### src/rtl/cpu_ops_pkg.sv
// Shared CPU operation constants: opcodes, ALU select codes, op classes and
// the ALU sequencer state encoding. Used by the ALU, decoder and sequencer.
package cpu_ops_pkg;

  localparam int OP_W  = 5;
  localparam int SEL_W = 5;
  localparam int RA_W  = 4;

  // ISA opcodes
  localparam logic [OP_W-1:0] OPC_LD   = 5'd0;
  localparam logic [OP_W-1:0] OPC_LDI  = 5'd1;
  localparam logic [OP_W-1:0] OPC_ST   = 5'd2;
  localparam logic [OP_W-1:0] OPC_ADD  = 5'd3;
  localparam logic [OP_W-1:0] OPC_SUB  = 5'd4;
  localparam logic [OP_W-1:0] OPC_AND  = 5'd5;
  localparam logic [OP_W-1:0] OPC_OR   = 5'd6;
  localparam logic [OP_W-1:0] OPC_ROR  = 5'd7;
  localparam logic [OP_W-1:0] OPC_ROL  = 5'd8;
  localparam logic [OP_W-1:0] OPC_SHR  = 5'd9;
  localparam logic [OP_W-1:0] OPC_SHRA = 5'd10;
  localparam logic [OP_W-1:0] OPC_SHL  = 5'd11;
  localparam logic [OP_W-1:0] OPC_ADDI = 5'd12;
  localparam logic [OP_W-1:0] OPC_ANDI = 5'd13;
  localparam logic [OP_W-1:0] OPC_ORI  = 5'd14;
  localparam logic [OP_W-1:0] OPC_DIV  = 5'd15;
  localparam logic [OP_W-1:0] OPC_MUL  = 5'd16;
  localparam logic [OP_W-1:0] OPC_NEG  = 5'd17;
  localparam logic [OP_W-1:0] OPC_NOT  = 5'd18;

  // ALU select codes; 0 means no operation
  localparam logic [SEL_W-1:0] ALU_NOP   = 5'd0;
  localparam logic [SEL_W-1:0] ALU_ADD   = 5'd1;
  localparam logic [SEL_W-1:0] ALU_SUB   = 5'd2;
  localparam logic [SEL_W-1:0] ALU_AND   = 5'd3;
  localparam logic [SEL_W-1:0] ALU_OR    = 5'd4;
  localparam logic [SEL_W-1:0] ALU_NEG   = 5'd5;
  localparam logic [SEL_W-1:0] ALU_NOT   = 5'd6;
  localparam logic [SEL_W-1:0] ALU_SHR   = 5'd7;
  localparam logic [SEL_W-1:0] ALU_SHL   = 5'd8;
  localparam logic [SEL_W-1:0] ALU_ROR   = 5'd9;
  localparam logic [SEL_W-1:0] ALU_ROL   = 5'd10;
  localparam logic [SEL_W-1:0] ALU_DIV   = 5'd11;
  localparam logic [SEL_W-1:0] ALU_MUL   = 5'd12;
  localparam logic [SEL_W-1:0] ALU_SHRA  = 5'd13;
  localparam logic [SEL_W-1:0] ALU_INCPC = 5'd14;

  // Operation classes: reg-reg, reg-immediate, unary, mul/div, illegal
  typedef enum logic [2:0] {
    CLS_RR  = 3'd0,
    CLS_RI  = 3'd1,
    CLS_UN  = 3'd2,
    CLS_MD  = 3'd3,
    CLS_ILL = 3'd4
  } op_class_e;

  // Sequencer state encoding
  localparam logic [2:0] ST_IDLE = 3'd0;
  localparam logic [2:0] ST_T3   = 3'd1;
  localparam logic [2:0] ST_T4   = 3'd2;
  localparam logic [2:0] ST_T5   = 3'd3;
  localparam logic [2:0] ST_T6   = 3'd4;
  localparam logic [2:0] ST_DONE = 3'd5;

endpackage

### src/rtl/alu_op_decode.sv
// Combinational opcode decoder: opcode -> operation class and ALU select code.
module alu_op_decode
  import cpu_ops_pkg::*;
(
  input  logic [OP_W-1:0]  opcode,
  output op_class_e        op_class,
  output logic [SEL_W-1:0] alu_select
);

  // Map each supported opcode to its class and ALU function
  always_comb begin
    op_class   = CLS_ILL;
    alu_select = ALU_NOP;
    case (opcode)
      OPC_ADD:  begin op_class = CLS_RR; alu_select = ALU_ADD;  end
      OPC_SUB:  begin op_class = CLS_RR; alu_select = ALU_SUB;  end
      OPC_AND:  begin op_class = CLS_RR; alu_select = ALU_AND;  end
      OPC_OR:   begin op_class = CLS_RR; alu_select = ALU_OR;   end
      OPC_SHR:  begin op_class = CLS_RR; alu_select = ALU_SHR;  end
      OPC_SHRA: begin op_class = CLS_RR; alu_select = ALU_SHRA; end
      OPC_SHL:  begin op_class = CLS_RR; alu_select = ALU_SHL;  end
      OPC_ROR:  begin op_class = CLS_RR; alu_select = ALU_ROR;  end
      OPC_ROL:  begin op_class = CLS_RR; alu_select = ALU_ROL;  end
      OPC_ADDI: begin op_class = CLS_RI; alu_select = ALU_ADD;  end
      OPC_ANDI: begin op_class = CLS_RI; alu_select = ALU_AND;  end
      OPC_ORI:  begin op_class = CLS_RI; alu_select = ALU_OR;   end
      OPC_NEG:  begin op_class = CLS_UN; alu_select = ALU_NEG;  end
      OPC_NOT:  begin op_class = CLS_UN; alu_select = ALU_NOT;  end
      OPC_MUL:  begin op_class = CLS_MD; alu_select = ALU_MUL;  end
      OPC_DIV:  begin op_class = CLS_MD; alu_select = ALU_DIV;  end
      default:  begin op_class = CLS_ILL; alu_select = ALU_NOP; end
    endcase
  end

endmodule

### src/rtl/alu_op_sequencer.sv
// ALU T-state sequencer: captures one decoded instruction per start pulse and
// drives register-file, latch, bus-driver and writeback strobes per state.
//
//  state | meaning
//  IDLE  | waiting for start; all outputs 0
//  T3    | first operand onto bus, load Y
//  T4    | second operand / immediate onto bus, ALU op valid, load Z
//  T5    | Z low onto bus, write Rd (or LO for mul/div)
//  T6    | Z high onto bus, write HI (mul/div only)
//  DONE  | completion pulse (plus illegal for unknown opcodes)
module alu_op_sequencer
  import cpu_ops_pkg::*;
(
  input  logic             clk,
  input  logic             clr_n,
  input  logic             start,
  input  logic [OP_W-1:0]  opcode,
  input  logic [RA_W-1:0]  ra,
  input  logic [RA_W-1:0]  rb,
  input  logic [RA_W-1:0]  rc,
  input  logic             hold,
  output logic             busy,
  output logic             done,
  output logic             illegal,
  output logic [SEL_W-1:0] alu_select,
  output logic [RA_W-1:0]  rf_rsel,
  output logic             rf_out,
  output logic             c_out,
  output logic             y_in,
  output logic             z_in,
  output logic             zlow_out,
  output logic             zhigh_out,
  output logic             lo_in,
  output logic             hi_in,
  output logic [RA_W-1:0]  rf_wsel,
  output logic             rf_we
);

  logic [2:0]       state, state_nxt;
  op_class_e        cls_q;
  logic [SEL_W-1:0] sel_q;
  logic [RA_W-1:0]  ra_q, rb_q, rc_q;

  op_class_e        dec_class;
  logic [SEL_W-1:0] dec_select;

  alu_op_decode u_decode (
    .opcode     (opcode),
    .op_class   (dec_class),
    .alu_select (dec_select)
  );

  // Next-state logic; class of the incoming opcode picks the entry state
  always_comb begin
    state_nxt = ST_IDLE;
    case (state)
      ST_IDLE: begin
        if (!start)                   state_nxt = ST_IDLE;
        else if (dec_class == CLS_ILL) state_nxt = ST_DONE;
        else if (dec_class == CLS_UN)  state_nxt = ST_T4;
        else                           state_nxt = ST_T3;
      end
      ST_T3:   state_nxt = ST_T4;
      ST_T4:   state_nxt = ST_T5;
      ST_T5:   state_nxt = (cls_q == CLS_MD) ? ST_T6 : ST_DONE;
      ST_T6:   state_nxt = ST_DONE;
      ST_DONE: state_nxt = ST_IDLE;
      default: state_nxt = ST_IDLE;
    endcase
  end

  // State and field capture; hold freezes both, reset overrides hold
  always_ff @(posedge clk) begin
    if (!clr_n) begin
      state <= ST_IDLE;
      cls_q <= CLS_RR;
      sel_q <= ALU_NOP;
      ra_q  <= '0;
      rb_q  <= '0;
      rc_q  <= '0;
    end else if (!hold) begin
      state <= state_nxt;
      if (state == ST_IDLE && start) begin
        cls_q <= dec_class;
        sel_q <= dec_select;
        ra_q  <= ra;
        rb_q  <= rb;
        rc_q  <= rc;
      end
    end
  end

  // Moore output decode; hold only gates write strobes and the done pulse
  always_comb begin
    busy       = (state != ST_IDLE);
    done       = 1'b0;
    illegal    = 1'b0;
    alu_select = ALU_NOP;
    rf_rsel    = '0;
    rf_out     = 1'b0;
    c_out      = 1'b0;
    y_in       = 1'b0;
    z_in       = 1'b0;
    zlow_out   = 1'b0;
    zhigh_out  = 1'b0;
    lo_in      = 1'b0;
    hi_in      = 1'b0;
    rf_wsel    = '0;
    rf_we      = 1'b0;
    case (state)
      ST_T3: begin
        rf_out     = 1'b1;
        rf_rsel    = (cls_q == CLS_MD) ? ra_q : rb_q;
        y_in       = !hold;
        alu_select = sel_q;
      end
      ST_T4: begin
        alu_select = sel_q;
        z_in       = !hold;
        case (cls_q)
          CLS_RR:  begin rf_out = 1'b1; rf_rsel = rc_q; end
          CLS_RI:  c_out = 1'b1;
          CLS_UN:  begin rf_out = 1'b1; rf_rsel = rb_q; end
          CLS_MD:  begin rf_out = 1'b1; rf_rsel = rb_q; end
          default: ;
        endcase
      end
      ST_T5: begin
        zlow_out = 1'b1;
        if (cls_q == CLS_MD) begin
          lo_in = !hold;
        end else begin
          rf_wsel = ra_q;
          rf_we   = !hold;
        end
      end
      ST_T6: begin
        zhigh_out = 1'b1;
        hi_in     = !hold;
      end
      ST_DONE: begin
        done    = !hold;
        illegal = !hold && (cls_q == CLS_ILL);
      end
      default: ;
    endcase
  end

endmodule

### config.mk
export PLATFORM = ihp-sg13g2
export DESIGN_NAME = alu_op_sequencer
export DESIGN_NICKNAME = d
export VERILOG_FILES = /design/src/rtl/cpu_ops_pkg.sv /design/src/rtl/alu_op_decode.sv /design/src/rtl/alu_op_sequencer.sv
export SDC_FILE = /design/constraint.sdc
export NUM_CORES = 1
export LEC_CHECK = 0
export BUFFER_PORTS_ARGS = -buffer_cell sg13g2_buf_2
export CORE_MARGIN = 30
export CORE_UTILIZATION = 44
export DETAILED_ROUTE_END_ITERATION = 10
export PLACE_DENSITY = 0.68
export SETUP_SLACK_MARGIN = 0.4
export SYNTH_ARGS = -nofsm -noshare
export SYNTH_HDL_FRONTEND = slang
export SYNTH_HIERARCHICAL = 1
export SYNTH_SLANG_ARGS = --single-unit
### constraint.sdc
create_clock -name clk -period 1.1 [get_ports clk]
set_input_delay 0.165 -clock clk [delete_from_list [all_inputs] [get_ports clk]]
set_output_delay 0.165 -clock clk [all_outputs]
set_load 0.05 [all_outputs]
**After elaboration in Yosys (flattened, before gate mapping)**

Memories as Yosys holds them, arrays and structs flattened.
Cells that the tools add are included.

- Equality and inequality tests: 11
- Mux-type cells: 26
- Reductions and logical operators: 10
- Bitwise logic cells: 1

Operators with widths:

| kind | number |
|---|---|
| 4-bit one-hot mux with 2 select lines | 2 |
| 3-bit by 2-bit equality test with 1-bit output, second input constant | 5 |
| 1-bit two-way mux | 15 |
| 3-bit one-hot mux with 5 select lines | 1 |
| 3-bit equality test, second input constant | 4 |
| 4-bit two-way mux | 3 |
| 3-bit by 1-bit equality test with 1-bit output, second input constant | 2 |
| 3-bit zero test | 2 |
| 3-bit two-way mux | 2 |
| 5-bit two-way mux | 1 |
| 2-bit OR reduction | 2 |
| 3-bit nonzero test | 1 |
| 3-bit OR reduction | 1 |
| 1-bit logical AND | 2 |
| 2-bit two-way mux | 1 |
| 1-bit one-hot mux with 2 select lines | 1 |
| 2-bit AND reduction | 1 |
| 1-bit zero test | 1 |
| 1-bit inverter | 1 |

- Word-level logic and storage cells: 55
- ROM bits: 224
- Input bits: 21
- Memories: 1
- Flip-flop bits (word level): 23
- Output and inout port bits: 25

Memory list:

| memory | depth | width | rd ports | clocked after Yosys merged registers in | wr ports | line | source |
|---|---|---|---|---|---|---|---|
| (name not given) | 32 | 7 | 1 | 0 | 0 | alu_op_decode.sv:14 | `case (opcode)` |

**Longest topological paths before layout**

Gate-level depths: netlist (run 1).
An unclocked memory read counts as a cell.

- Word-level depth: 6
- Gate-level depth with buffers: 8
- Depth with buffers taken out: 8

**Modules after synthesis**

The synthesis (run 1) kept the hierarchy.

Modules (own cells, without submodules):

| module | instances | sequential area each (µm²) | area each (µm²) | cells an instance |
|---|---|---|---|---|
| alu_op_sequencer | 1 | 1126.7 | 2414.8 | 167 |
| alu_op_decode | 1 | 0.0 | 451.7 | 44 |

**Worst setup path before layout (run 1)**

No wires, ideal clock.

- Path type: reg-to-output
- From: register state[1]
- To: output port rf_wsel[0]
- Cell stages (with the launch flop): 6
- Data required time: 0.935 ns
- Data arrival time: 1.172 ns
- Path slack: -0.237 ns
- Cell sequence: dfrbpq_1 buf_2 nand2b_1 nor2_1 and2_1 and2_1

- Word-level cells in the longest chain between the ends: 2

Ends and longest elaborated chain:

| what | line | source |
|---|---|---|
| start, declared | alu_op_sequencer.sv:39 | `logic [2:0] state, state_nxt;` |
| start signal, assigned | alu_op_sequencer.sv:82 | `state <= state_nxt;` |
| 3-bit by 2-bit equality test with 1-bit output | alu_op_sequencer.sv:110 | `case (state)` |
| 4-bit two-way mux | alu_op_sequencer.sv:110 |  |
| end, declared | alu_op_sequencer.sv:35 | `output logic [RA_W-1:0] rf_wsel,` |

Every way passes these cells.

**Worst setup path after layout (run 1)**

- From: register state[2]
- To: output port rf_rsel[3]

- Word-level cells in the longest chain between the ends: 2

Ends and longest elaborated chain:

| what | line | source |
|---|---|---|
| 3-bit by 2-bit equality test with 1-bit output / 3-bit by 1-bit equality test with 1-bit output (equally long branches) | alu_op_sequencer.sv:110 |  |
| 4-bit one-hot mux with 2 select lines * | alu_op_sequencer.sv:110 |  |
| end, declared | alu_op_sequencer.sv:26 | `output logic [RA_W-1:0] rf_rsel,` |

Every way passes the cells marked *; elsewhere a longest branch is shown, timed or not.

==> results by group, run 1 <==
Status
  • Status: finished, violations left
  • Failing checks: setup timing

Die
  • Tap cells: 0
  • Die area: roughly 20000 um^2
  • Core region area: between 6000 and 7000 um^2
  • Boundary pin count: 46
  • Die width: between 100 and 150 um
  • Initial Util: 45.1%
  • Site row count: 21
  • Chip height: approximately 140 um

Detailed routing
  • Detail Route Antenna Nets: 0
  • Vias after detailed routing: between 1500 and 2000
  • Drt via density: approximately 5.2
  • DR WL/cell: 23.0 um
  • Routed WL: ~7600 um
  • Drt first pass iters: 4
  • Residual DRC: 0
  • Iteration-0 DRC Markers: 99

Global routing
  • Vias in the first global route: 1783
  • Gr usage total: 5.08%
  • Initial antenna violation count: 0
  • Largest net degree at the start of global routing: 9
  • Total grt overflow: 0
  • First-pass GRT wire length: 11400 um

Clocking
  • Clock latency on the worst-skew pair: around 0.19 ns
  • Clk sinks: 23
  • CTS Root Cell: buf_4
  • Hold_buf cts: 0
  • Clk pin slew, worst setup/hold paths: 0.05 ns
  • Clock tree buffer depth: 2
  • CTS buffer count: 5
  • CTS tree: built
  • H-tree Lvls: 2

Synth
  • Avg Inst Size Synth: 13.6 um^2
  • Yosys cell types: 32
  • #FFs+latches synth: 23
  • Cell Area, Synth: 2870 um^2
  • Share of the synthesized area in the top cell type: between 30% and 40%
  • Sequential area share after synthesis: 39.3%
  • Area leader, netlist: dfrbpq_1
  • Synth area leaders: dfrbpq_1 39%, nand2b_1 9.2%, a21oi_1 7.9%, nand2_1 7.6%, o21ai_1 4.4%
  • Post-Synthesis Cells: 211
  • Ys flop type: dfrbpq_1
  • YS warnings: 4

Cells and area
  • Post-route cell area: 4500 um^2
  • Area growth, synth to finish: 56.9%
  • Antenna Cells: 0
  • FF/Latch Area: between 1000 and 1500 um^2
  • Area of the multi-input gates: roughly 1700 um^2
  • Fill cells: 307
  • Post-layout nets: ~350
  • Share of layout cells above drive strength 1: 38.4%
  • Final Util: 70.7%

Critical path
  • Worst Setup Start Kind: flip-flop
  • Critical path class: flip-flop to output pin
  • Req. time, crit path: 0.94 ns
  • Crit Path Max Fanout: 6
  • Reg2Reg Capture Point: state[2]
  • R2R cell count: 7
  • CP arrival: 1.06 ns
  • CP startpoint: state[2]
  • Worst reg2reg startpoint: state[0]
  • Worst Setup EP: rf_rsel[3]
  • R2r setup slk: 0 ns
  • Crit end category: output pin

STA
  • Slew at the pin with the worst max-slew slack: ~0.19 ns
  • Slew margin rel.: 92.4%
  • Final Cycle Share: 112%
  • Fmax: 815 MHz
  • Worst Clk Skew: between 0.003 and 0.004 ns
  • Min Hold Slack: 0.134 ns
  • Max-fanout violation count: 0
  • Final worst path period need: 1.23 ns
  • PnR worst setup slack: -0.127 ns
  • Final Setup Violations: 19
  • Final Hold Fails: 0
  • RSZ-0062 raised after global routing: true
  • Max Slew Vio Count: 0

Placement
  • DP HPWL: 5340 um
  • Port bufs: 45
  • Final GP Congestion: 0.537
  • Post-DP Area: around 3600 um^2

Min path
  • Hold Crit Class: input pin to flip-flop

Power and ir drop
  • Pwr per Cell Area: 473 nW/um^2
  • Overall power: approximately 2.1 mW
  • Max IR drop VDD: 7.88 mV
  • Static leakage: roughly 160 nW

Job
  • Max Cap Violations: 0
==> cells in the mapped netlist, types with 2 or more instances <==
master    instances
a21o_1            3
buf_1             6
nor2b_1           8
nor2_1           13
mux2_1            4
buf_4             2
nand3b_1          2
nand2_1          30
or2_1             3
a22oi_1           6
nand3_1           2
nor3_1            4
inv_1             5
nand2b_2          2
and2_1           12
dfrbpq_1         23
buf_2             4
a21oi_1          25
nand2b_1         29
o21ai_1          14
and3_1            2
xor2_1            2
==> report_power, final <==
part / internal, mW / total [mW] / switching, mW
logic: 0.274 / 0.533 / 0.259
clock network: 0.191 / 0.389 / 0.198
registers: 1.19 / 1.21 / 0.0201
total: 1.65 / 2.13 / 0.477
==> per-stage QoR <==
| step | setup slack [ns] | TNS, ns | instances |
|---|---|---|---|
| floorplan | -0.0779 | -0.474 | 233 |
| global placement | 0.0416 | 0 | 296 |
| detailed placement | 0.0118 | 0 | 296 |
| CTS | -0.119 | -1.31 | 326 |
| global route | -0.199 | -3.10 | 331 |
| finish | -0.127 | -1.49 | 331 |
==> worst max-delay path: stages, from the launching register on <==
cell      delay (ns)
dfrbpq_2        0.20
nand2b_1        0.09
or3_2           0.24
o21ai_1         0.16
buf_4           0.17
==> what timing repair did <==
| action | CTS | global route |
|---|---|---|
| gates resized for setup | 77 | 23 |
| pin swaps | 7 | 12 |
| endpoints found under the hold margin | 0 | 0 |
| setup buffers | 22 | 5 |
| endpoints found under the setup margin | 48 | 48 |
==> sequential cells by signal, indices dropped and copies added (netlist names) <==
| register | flops |
|---|---|
| cls_q | 3 |
| ra_q | 4 |
| rb_q | 4 |
| rc_q | 4 |
| sel_q | 5 |
| state | 3 |
==> worst min-delay path by stage <==
| stage | start | endpoint | slack, ns | cells after the start |
|---|---|---|---|---|
| after floorplan | clr_n | state[1] | 0.25 | 2 |
| after global placement | sel_q[4] | sel_q[4] | 0.29 | 2 |
| after detailed placement | sel_q[4] | sel_q[4] | 0.30 | 2 |
| after CTS | clr_n | state[1] | 0.13 | 3 |
| after global routing | clr_n | state[1] | 0.13 | 3 |
| final | clr_n | state[1] | 0.13 | 3 |
==> cell type report <==
| type | instances | area share (%) |
|---|---|---|
| tie cells | 24 | 3.87 |
| clock buffers | 7 | 1.94 |
| repair buffers | 103 | 30.6 |
| multi-input cells | 168 | 37.6 |
| flip-flops and latches | 23 | 25.3 |
| clock inverters | 1 | 0.121 |
| inverters | 5 | 0.686 |
==> metal layers <==
metal	vias to the layer above	wire length, um	track usage (%)
Metal2	763	4400	13.1
Metal5	-	0	0
Metal3	22	3120	7.79
Metal4	0	91	0
Metal1	925	-	-
==> cells in the final DEF (no fill, tap or decap), drive strengths merged, types with 6 or more instances in the layout <==
| cell | instances |
|---|---|
| o21ai | 14 |
| a21oi | 25 |
| and2 | 12 |
| a22oi | 6 |
| nor2b | 9 |
| inv | 6 |
| nand2 | 30 |
| nor2 | 14 |
| nand2b | 31 |
| dfrbpq | 23 |
| buf | 110 |
| tiehi | 23 |
==> kinds of logic (layout without fill, tap and decap cells) <==
family | after synthesis | after routing | share of synthesized area [%]
xor gates and xnor gates | 3 | 3 | 1.52
AOI/OAI and AO/OA | 48 | 48 | 15.9
other | 2 | 24 | 0.506
and+or+nand+nor | 113 | 113 | 34.6
buffers and inverters | 18 | 116 | 5.57
DFF | 23 | 23 | 39.3
muxes | 4 | 4 | 2.53
No activity file was read; power rests on OpenSTA's default activity.
==> run 2: changes to the inputs <==
--- a/config.mk
+++ b/config.mk
@@ -9,7 +9,7 @@
 export CORE_MARGIN = 30
 export CORE_UTILIZATION = 44
 export DETAILED_ROUTE_END_ITERATION = 10
-export PLACE_DENSITY = 0.68
+export PLACE_DENSITY = 0.7
 export SETUP_SLACK_MARGIN = 0.4
 export SYNTH_ARGS = -nofsm -noshare
 export SYNTH_HDL_FRONTEND = slang
==> run 2 against run 1 <==
Compared with the run above: the flow still finishes with violations (setup timing); sequential share of layout area is 2.4 points lower; setup slack better by 0.036 ns; die area stayed put; critical path depth stayed put; worst hold slack better by 0.0076 ns; non-clock buffer count is 11 higher; design area is 11% higher; critical path type unchanged; largest cell class unchanged.
==> results by group, run 2 (same netlist as run 1, synthesis figures left out) <==
Status
  • Status: finished, violations left (unchanged)
  • Failing checks: setup timing (unchanged)

Clocking
  • Clock tree buffer depth: 2 (unchanged)
  • Clock latency on the worst-skew pair: 0.19 ns (about the same)
  • Clk pin slew, worst setup/hold paths: 0.05 ns (about the same)
  • H-tree Lvls: 2 (unchanged)
  • CTS buffer count: 5 (unchanged)
  • Clk sinks: 23 (unchanged)
  • CTS Root Cell: buf_4 (unchanged)
  • CTS tree: built (unchanged)

Detailed routing
  • DR WL/cell: 23.3 um (was 23.0 um)
  • Routed length on Metal3: 3100 um (was 3120 um)
  • Vias after detailed routing: 1806 (was 1710)
  • Iteration-0 DRC Markers: 117 (was 99)
  • Drt first pass iters: 4 (unchanged)
  • Residual DRC: 0 (unchanged)
  • Routed WL: 7960 um (was 7620 um)
  • DRT Metal2 WL: 4690 um (was 4400 um)
  • Routed wl Metal4: 152 um (was 91 um)
  • Detail Route Antenna Nets: 0 (unchanged)
  • Drt via density: 5.28 (was 5.17)

STA
  • Final worst path period need: 1.19 ns (was 1.23 ns)
  • Max Slew Vio Count: 0 (unchanged)
  • TNS Setup: -1.58 ns (was -1.49 ns)
  • Slew at the pin with the worst max-slew slack: 0.228 ns (was 0.191 ns)
  • PnR worst setup slack: -0.0914 ns (was -0.127 ns)
  • Final Setup Violations: 40 (was 19)
  • Worst Clk Skew: 0.00272 ns (was 0.00364 ns)
  • Slew margin rel.: 90.9% (was 92.4%)
  • Final Cycle Share: 108% (was 112%)
  • Fmax: 839 MHz (was 815 MHz)
  • Max-fanout violation count: 0 (unchanged)
  • RSZ-0062 raised after global routing: true (unchanged)
  • Final Hold Fails: 0 (unchanged)

Global routing
  • Total grt overflow: 0 (unchanged)
  • Initial antenna violation count: 0 (unchanged)
  • Gr usage total: 5.03% (was 5.08%)
  • Vias in the first global route: 1728 (was 1783)
  • First-pass GRT wire length: 11300 um (was 11400 um)
  • Largest net degree at the start of global routing: 9 (unchanged)

Critical path
  • Req. time, crit path: 0.94 ns (about the same)
  • Worst Setup Start Kind: flip-flop (unchanged)
  • Critical path class: flip-flop to output pin (unchanged)
  • Crit Path Max Fanout: 6 (unchanged)
  • Crit end category: output pin (unchanged)
  • CP arrival: 1.03 ns (was 1.06 ns)

Die
  • Boundary pin count: 46 (unchanged)
  • Tap cells: 0 (unchanged)
  • Site row count: 21 (unchanged)
  • Initial Util: 45.1% (unchanged)
  • Die area: 19800 um^2 (unchanged)
  • Core region area: 6360 um^2 (unchanged)
  • Die width: 141 um (unchanged)
  • Chip height: 141 um (unchanged)

Cells and area
  • Share of layout cells above drive strength 1: 43.9% (was 38.4%)
  • Post-layout nets: 362 (was 351)
  • Max reg flops: 5 (unchanged)
  • Commonest non-fill, non-tap cell in the layout: buf_1 (was buf_2)
  • Area of the multi-input gates: 1800 um^2 (was 1690 um^2)
  • Fill cells: 261 (was 307)
  • Non-filler cells in the finished layout: 342 (was 331)
  • Most frequent cells in the layout: 42 x buf_1, 29 x buf_2, 29 x buf_8, 28 x nand2b_1, 23 x tiehi (was 38 x buf_2, 32 x buf_8, 30 x buf_1, 28 x nand2b_1, 25 x nand2_1)
  • Antenna Cells: 0 (unchanged)
  • Reg with most FFs: sel_q (unchanged)
  • FF/Latch Area: 1140 um^2 (unchanged)
  • Area growth, synth to finish: 73.7% (was 56.9%)
  • Final Util: 78.2% (was 70.7%)

Placement
  • Final GP Congestion: 0.540 (was 0.537)
  • Placed Cells: 293 (was 296)
  • Port bufs: 45 (unchanged)
  • DP HPWL: 5290 um (was 5340 um)

Job
  • Max Cap Violations: 0 (unchanged)

Power and ir drop
  • Cell-internal power: 1.74 mW (was 1.65 mW)
  • Pwr per Cell Area: 450 nW/um^2 (was 473 nW/um^2)
  • Seq pwr share: 54.0% (was 56.7%)
  • Overall power: 2.24 mW (was 2.13 mW)
  • Switching share of total power: 22.4% (about the same)
  • Psw: 0.502 mW (was 0.477 mW)
  • Clock network fraction of design power: 17.0% (was 18.3%)
  • Static leakage: 144 nW (was 155 nW)
  • Max IR drop VDD: 4.91 mV (was 7.88 mV)
  • Logic pwr share: 29.1% (was 25.0%)

Min path
  • Hold Crit Class: input pin to flip-flop (unchanged)
-- run 2: changes by cell type in the layout (fill, tap and decap cells not counted), sizes merged --
cell	change
buf	+11
-- run 2: area by class of cell --
cell class,instances,area share (%)
Clock buffer,7,1.75
Clock inverter,1,0.109
Inverter,5,0.583
Multi-Input combinational cell,168,36.2
Sequential cell,23,22.8
Tie cell,24,3.50
Timing Repair Buffer,114,35.1
-- run 2: worst max-delay path, stage by stage (launching register included) --
cell and delay, ns:
dfrbpq_2 0.22, nand2b_1 0.09, or3_2 0.23, o21ai_1 0.14, buf_4 0.16
-- run 2: stage by stage --
stage,instance area [um^2],hold slack (ns),worst slack [ns]
after floorplan,3100,0.252,-0.0779
after global placement,3580,0.293,0.0465
after detailed placement,3600,0.298,-0.00183
after CTS,4510,0.134,-0.0879
after global routing,4980,0.131,-0.177
final,4980,0.142,-0.0914
-- run 2: path summary, 6_finish.rpt --
path / startpoint / endpoint / slack (ns) / depth (start not counted)
worst max-delay path: state[1] / rf_rsel[2] / -0.09 / 4
worst max register to register: state[0] / cls_q[1] / -0.06 / 9
worst min-delay path: ra[0] / ra_q[0] / 0.14 / 3
worst min register to register: sel_q[1] / sel_q[1] / 0.31 / 2
-- run 2: power groups by stage --
stage | logic (mW) | registers [mW] | clock network [mW]
4_1_cts | 0.526 | 1.21 | 0.388
5_1_grt | 0.691 | 1.21 | 0.426
2_1_floorplan | 0.268 | 1.22 | 0
6_report | 0.651 | 1.21 | 0.380
3_5_place_dp | 0.371 | 1.22 | 0
3_3_place_gp | 0.366 | 1.22 | 0
-- run 2: metal layers --
metal   GRT usage [%]  part of all wire [%]
Metal2           13.3                    59
Metal3           7.50                    39
Metal4              0                   1.9
Metal5              0                  0.23
-- run 2: timing repair --
item / in CTS / in global routing
gates resized for setup: 94 / 39
hold buffers: 0 / 0
pin swaps: 17 / 36
endpoints found under the setup margin: 48 / 48
setup buffers: 25 / 16
==> run 3: changes to the inputs <==
--- a/config.mk
+++ b/config.mk
@@ -6,6 +6,7 @@
 export NUM_CORES = 1
 export LEC_CHECK = 0
 export BUFFER_PORTS_ARGS = -buffer_cell sg13g2_buf_2
+export CORE_ASPECT_RATIO = 0.6
 export CORE_MARGIN = 30
 export CORE_UTILIZATION = 44
 export DETAILED_ROUTE_END_ITERATION = 10
==> run 3 against run 2 <==
Compared with the run above: the run still ends with setup timing unresolved; total power decreased by 0.26%; die area increased by 1.6%; utilization decreased by 1.3 points; via count decreased by 2.2%; critical endpoint is now rf_rsel[0]; non-clock buffer count decreased by 12; clock skew about the same; setup slack got worse by 0.030 ns; critical path type unchanged; highest routed layer is now Metal4; sequential share of layout area increased by 0.74 points; worst hold slack got worse by 0.0056 ns; sequential power about the same; largest power group unchanged; critical path depth unchanged.
==> results by group, run 3 (same netlist as run 1, synthesis figures left out) <==
Global routing
  • First-pass GRT wire length: 12300 um (was 11300 um)
  • Gr usage total: 5.28% (was 5.03%)
  • Largest net degree at the start of global routing: 9 (unchanged)
  • Total grt overflow: 0 (unchanged)
  • Initial antenna violation count: 0 (unchanged)
  • Vias in the first global route: 1836 (was 1728)

Detailed routing
  • Iteration-0 DRC Markers: 115 (was 117)
  • Routed length on Metal3: 3360 um (was 3100 um)
  • Routed WL: 8310 um (was 7960 um)
  • Vias after detailed routing: 1767 (was 1806)
  • Drt first pass iters: 4 (unchanged)
  • DRT Metal2 WL: 4660 um (was 4690 um)
  • Detail Route Antenna Nets: 0 (unchanged)
  • DR WL/cell: 25.2 um (was 23.3 um)
  • Residual DRC: 0 (unchanged)
  • Drt via density: 5.35 (was 5.28)
  • Routed wl Metal4: 293 um (was 152 um)

Die
  • Boundary pin count: 46 (unchanged)
  • Site row count: 16 (was 21)
  • Core region area: 6270 um^2 (was 6360 um^2)
  • Chip height: 123 um (was 141 um)
  • Die area: 20100 um^2 (was 19800 um^2)
  • Die width: 164 um (was 141 um)
  • Initial Util: 45.7% (was 45.1%)
  • Tap cells: 0 (unchanged)

Critical path
  • Worst Setup Start Kind: flip-flop (unchanged)
  • Critical path class: flip-flop to output pin (unchanged)
  • Req. time, crit path: 0.94 ns (about the same)
  • CP startpoint: state[0] (was state[1])
  • R2r setup slk: -0.10 ns (was -0.06 ns)
  • Worst Setup EP: rf_rsel[0] (was rf_rsel[2])
  • Crit Path Max Fanout: 6 (unchanged)
  • Crit end category: output pin (unchanged)
  • Reg2Reg Capture Point: ra_q[2] (was cls_q[1])
  • R2R cell count: 7 (was 9)
  • Worst reg2reg startpoint: state[0] (unchanged)
  • CP arrival: 1.06 ns (was 1.03 ns)

Cells and area
  • Max reg flops: 5 (unchanged)
  • Most frequent cells in the layout: 35 x buf_8, 30 x buf_1, 28 x nand2b_1, 28 x buf_2, 23 x tiehi (was 42 x buf_1, 29 x buf_2, 29 x buf_8, 28 x nand2b_1, 23 x tiehi)
  • Reg with most FFs: sel_q (unchanged)
  • Area growth, synth to finish: 68.2% (was 73.7%)
  • Non-filler cells in the finished layout: 330 (was 342)
  • Share of layout cells above drive strength 1: 47.3% (was 43.9%)
  • Antenna Cells: 0 (unchanged)
  • Fill cells: 265 (was 261)
  • Commonest non-fill, non-tap cell in the layout: buf_8 (was buf_1)
  • Post-layout nets: 350 (was 362)

STA
  • Slew margin rel.: 91.3% (was 90.9%)
  • TNS Setup: -2.56 ns (was -1.58 ns)
  • Final Setup Violations: 40 (unchanged)
  • PnR worst setup slack: -0.121 ns (was -0.0914 ns)
  • RSZ-0062 raised after global routing: true (unchanged)
  • Final Hold Fails: 0 (unchanged)
  • Max Slew Vio Count: 0 (unchanged)
  • Worst Clk Skew: 0.00230 ns (was 0.00272 ns)
  • Final Cycle Share: 111% (was 108%)
  • Fmax: 819 MHz (was 839 MHz)
  • Max-fanout violation count: 0 (unchanged)
  • Final worst path period need: 1.22 ns (was 1.19 ns)
  • Min Hold Slack: 0.136 ns (was 0.142 ns)
  • Slew at the pin with the worst max-slew slack: 0.218 ns (was 0.228 ns)

Clocking
  • CTS Root Cell: buf_4 (unchanged)
  • Clock latency on the worst-skew pair: 0.20 ns (was 0.19 ns)
  • CTS tree: built (unchanged)
  • Clk pin slew, worst setup/hold paths: 0.05 ns (about the same)
  • Hold_buf cts: 0 (unchanged)
  • Clk sinks: 23 (unchanged)
  • H-tree Lvls: 2 (unchanged)
  • Clock tree buffer depth: 2 (unchanged)
  • CTS buffer count: 5 (unchanged)

Placement
  • Final GP Congestion: 0.497 (was 0.540)
  • Port bufs: 45 (unchanged)
  • DP HPWL: 5600 um (was 5290 um)
  • Placed Cells: 296 (was 293)
  • Dpl ws: 0.0527 ns (was -0.00183 ns)

Job
  • Max Cap Violations: 0 (unchanged)

Power and ir drop
  • Static leakage: 142 nW (was 144 nW)
  • Pwr per Cell Area: 463 nW/um^2 (was 450 nW/um^2)
  • Max IR drop VDD: 6.15 mV (was 4.91 mV)

Status
  • Status: finished, violations left (unchanged)
  • Failing checks: setup timing (unchanged)

Min path
  • Hold Crit Class: input pin to flip-flop (unchanged)
  • Min-delay src: ra[0] (unchanged)
-- run 3: changes by cell type in the layout (fill, tap and decap cells not counted), moves of 2 or more --
cell | before | now
a21oi_1 | 13 | 9
inv_4 | 0 | 2
nor3_1 | 0 | 2
buf_8 | 29 | 35
nand2_2 | 19 | 22
nand2_1 | 11 | 8
buf_16 | 9 | 4
buf_1 | 42 | 30
a21oi_2 | 12 | 16
nor3_2 | 5 | 3
-- run 3: metal layers --
layer	GRT usage, %	part of all wire, %
Metal2	13.4	56
Metal3	8.18	40
Metal4	0.0650	3.5
Metal5	0	0
-- run 3: repair_timing --
item / in CTS / in global routing
gates resized for setup: 99 / 43
endpoints found under the setup margin: 48 / 48
setup buffers: 18 / 8
pin swaps: 31 / 18
-- run 3: cell type report --
| cell class | count | area [um^2] | share of cell area [%] |
|---|---|---|---|
| Clock buffer | 7 | 87.1 | 1.81 |
| Clock inverter | 1 | 5.44 | 0.113 |
| Sequential cell | 23 | 1140 | 23.6 |
| Multi-Input combinational cell | 168 | 1820 | 37.7 |
| Tie cell | 24 | 174 | 3.61 |
| Timing Repair Buffer | 102 | 1570 | 32.5 |
| Inverter | 5 | 38.1 | 0.790 |
-- run 3: worst min path at each step --
stage,endpoint,slack [ns],cells past startpoint
after floorplan,state[1],0.25,2
after global placement,sel_q[2],0.29,2
after detailed placement,sel_q[3],0.30,2
after CTS,ra_q[0],0.13,3
after global routing,rc_q[1],0.13,3
final,ra_q[0],0.14,3
-- run 3: worst max-delay path, stage by stage (launching register included) --
cell and delay (ns):
dfrbpq_2 0.24, buf_1 0.10, or3_2 0.22, o21ai_1 0.13, buf_4 0.16
-- run 3: where the power goes --
part | total [mW] | internal [mW] | switching, mW
logic | 0.623 | 0.333 | 0.289
clock network | 0.400 | 0.191 | 0.209
registers | 1.21 | 1.19 | 0.0259
-- run 3: stage by stage --
stage / power [mW] / instance area (um^2) / utilization, %
2_1_floorplan: 1.48 / 3100 / -
3_3_place_gp: 1.60 / 3630 / 57.8
3_5_place_dp: 1.61 / 3630 / 57.8
4_1_cts: 2.13 / 4470 / 71.3
5_1_grt: 2.32 / 4820 / 76.9
6_report: 2.23 / 4820 / 76.9
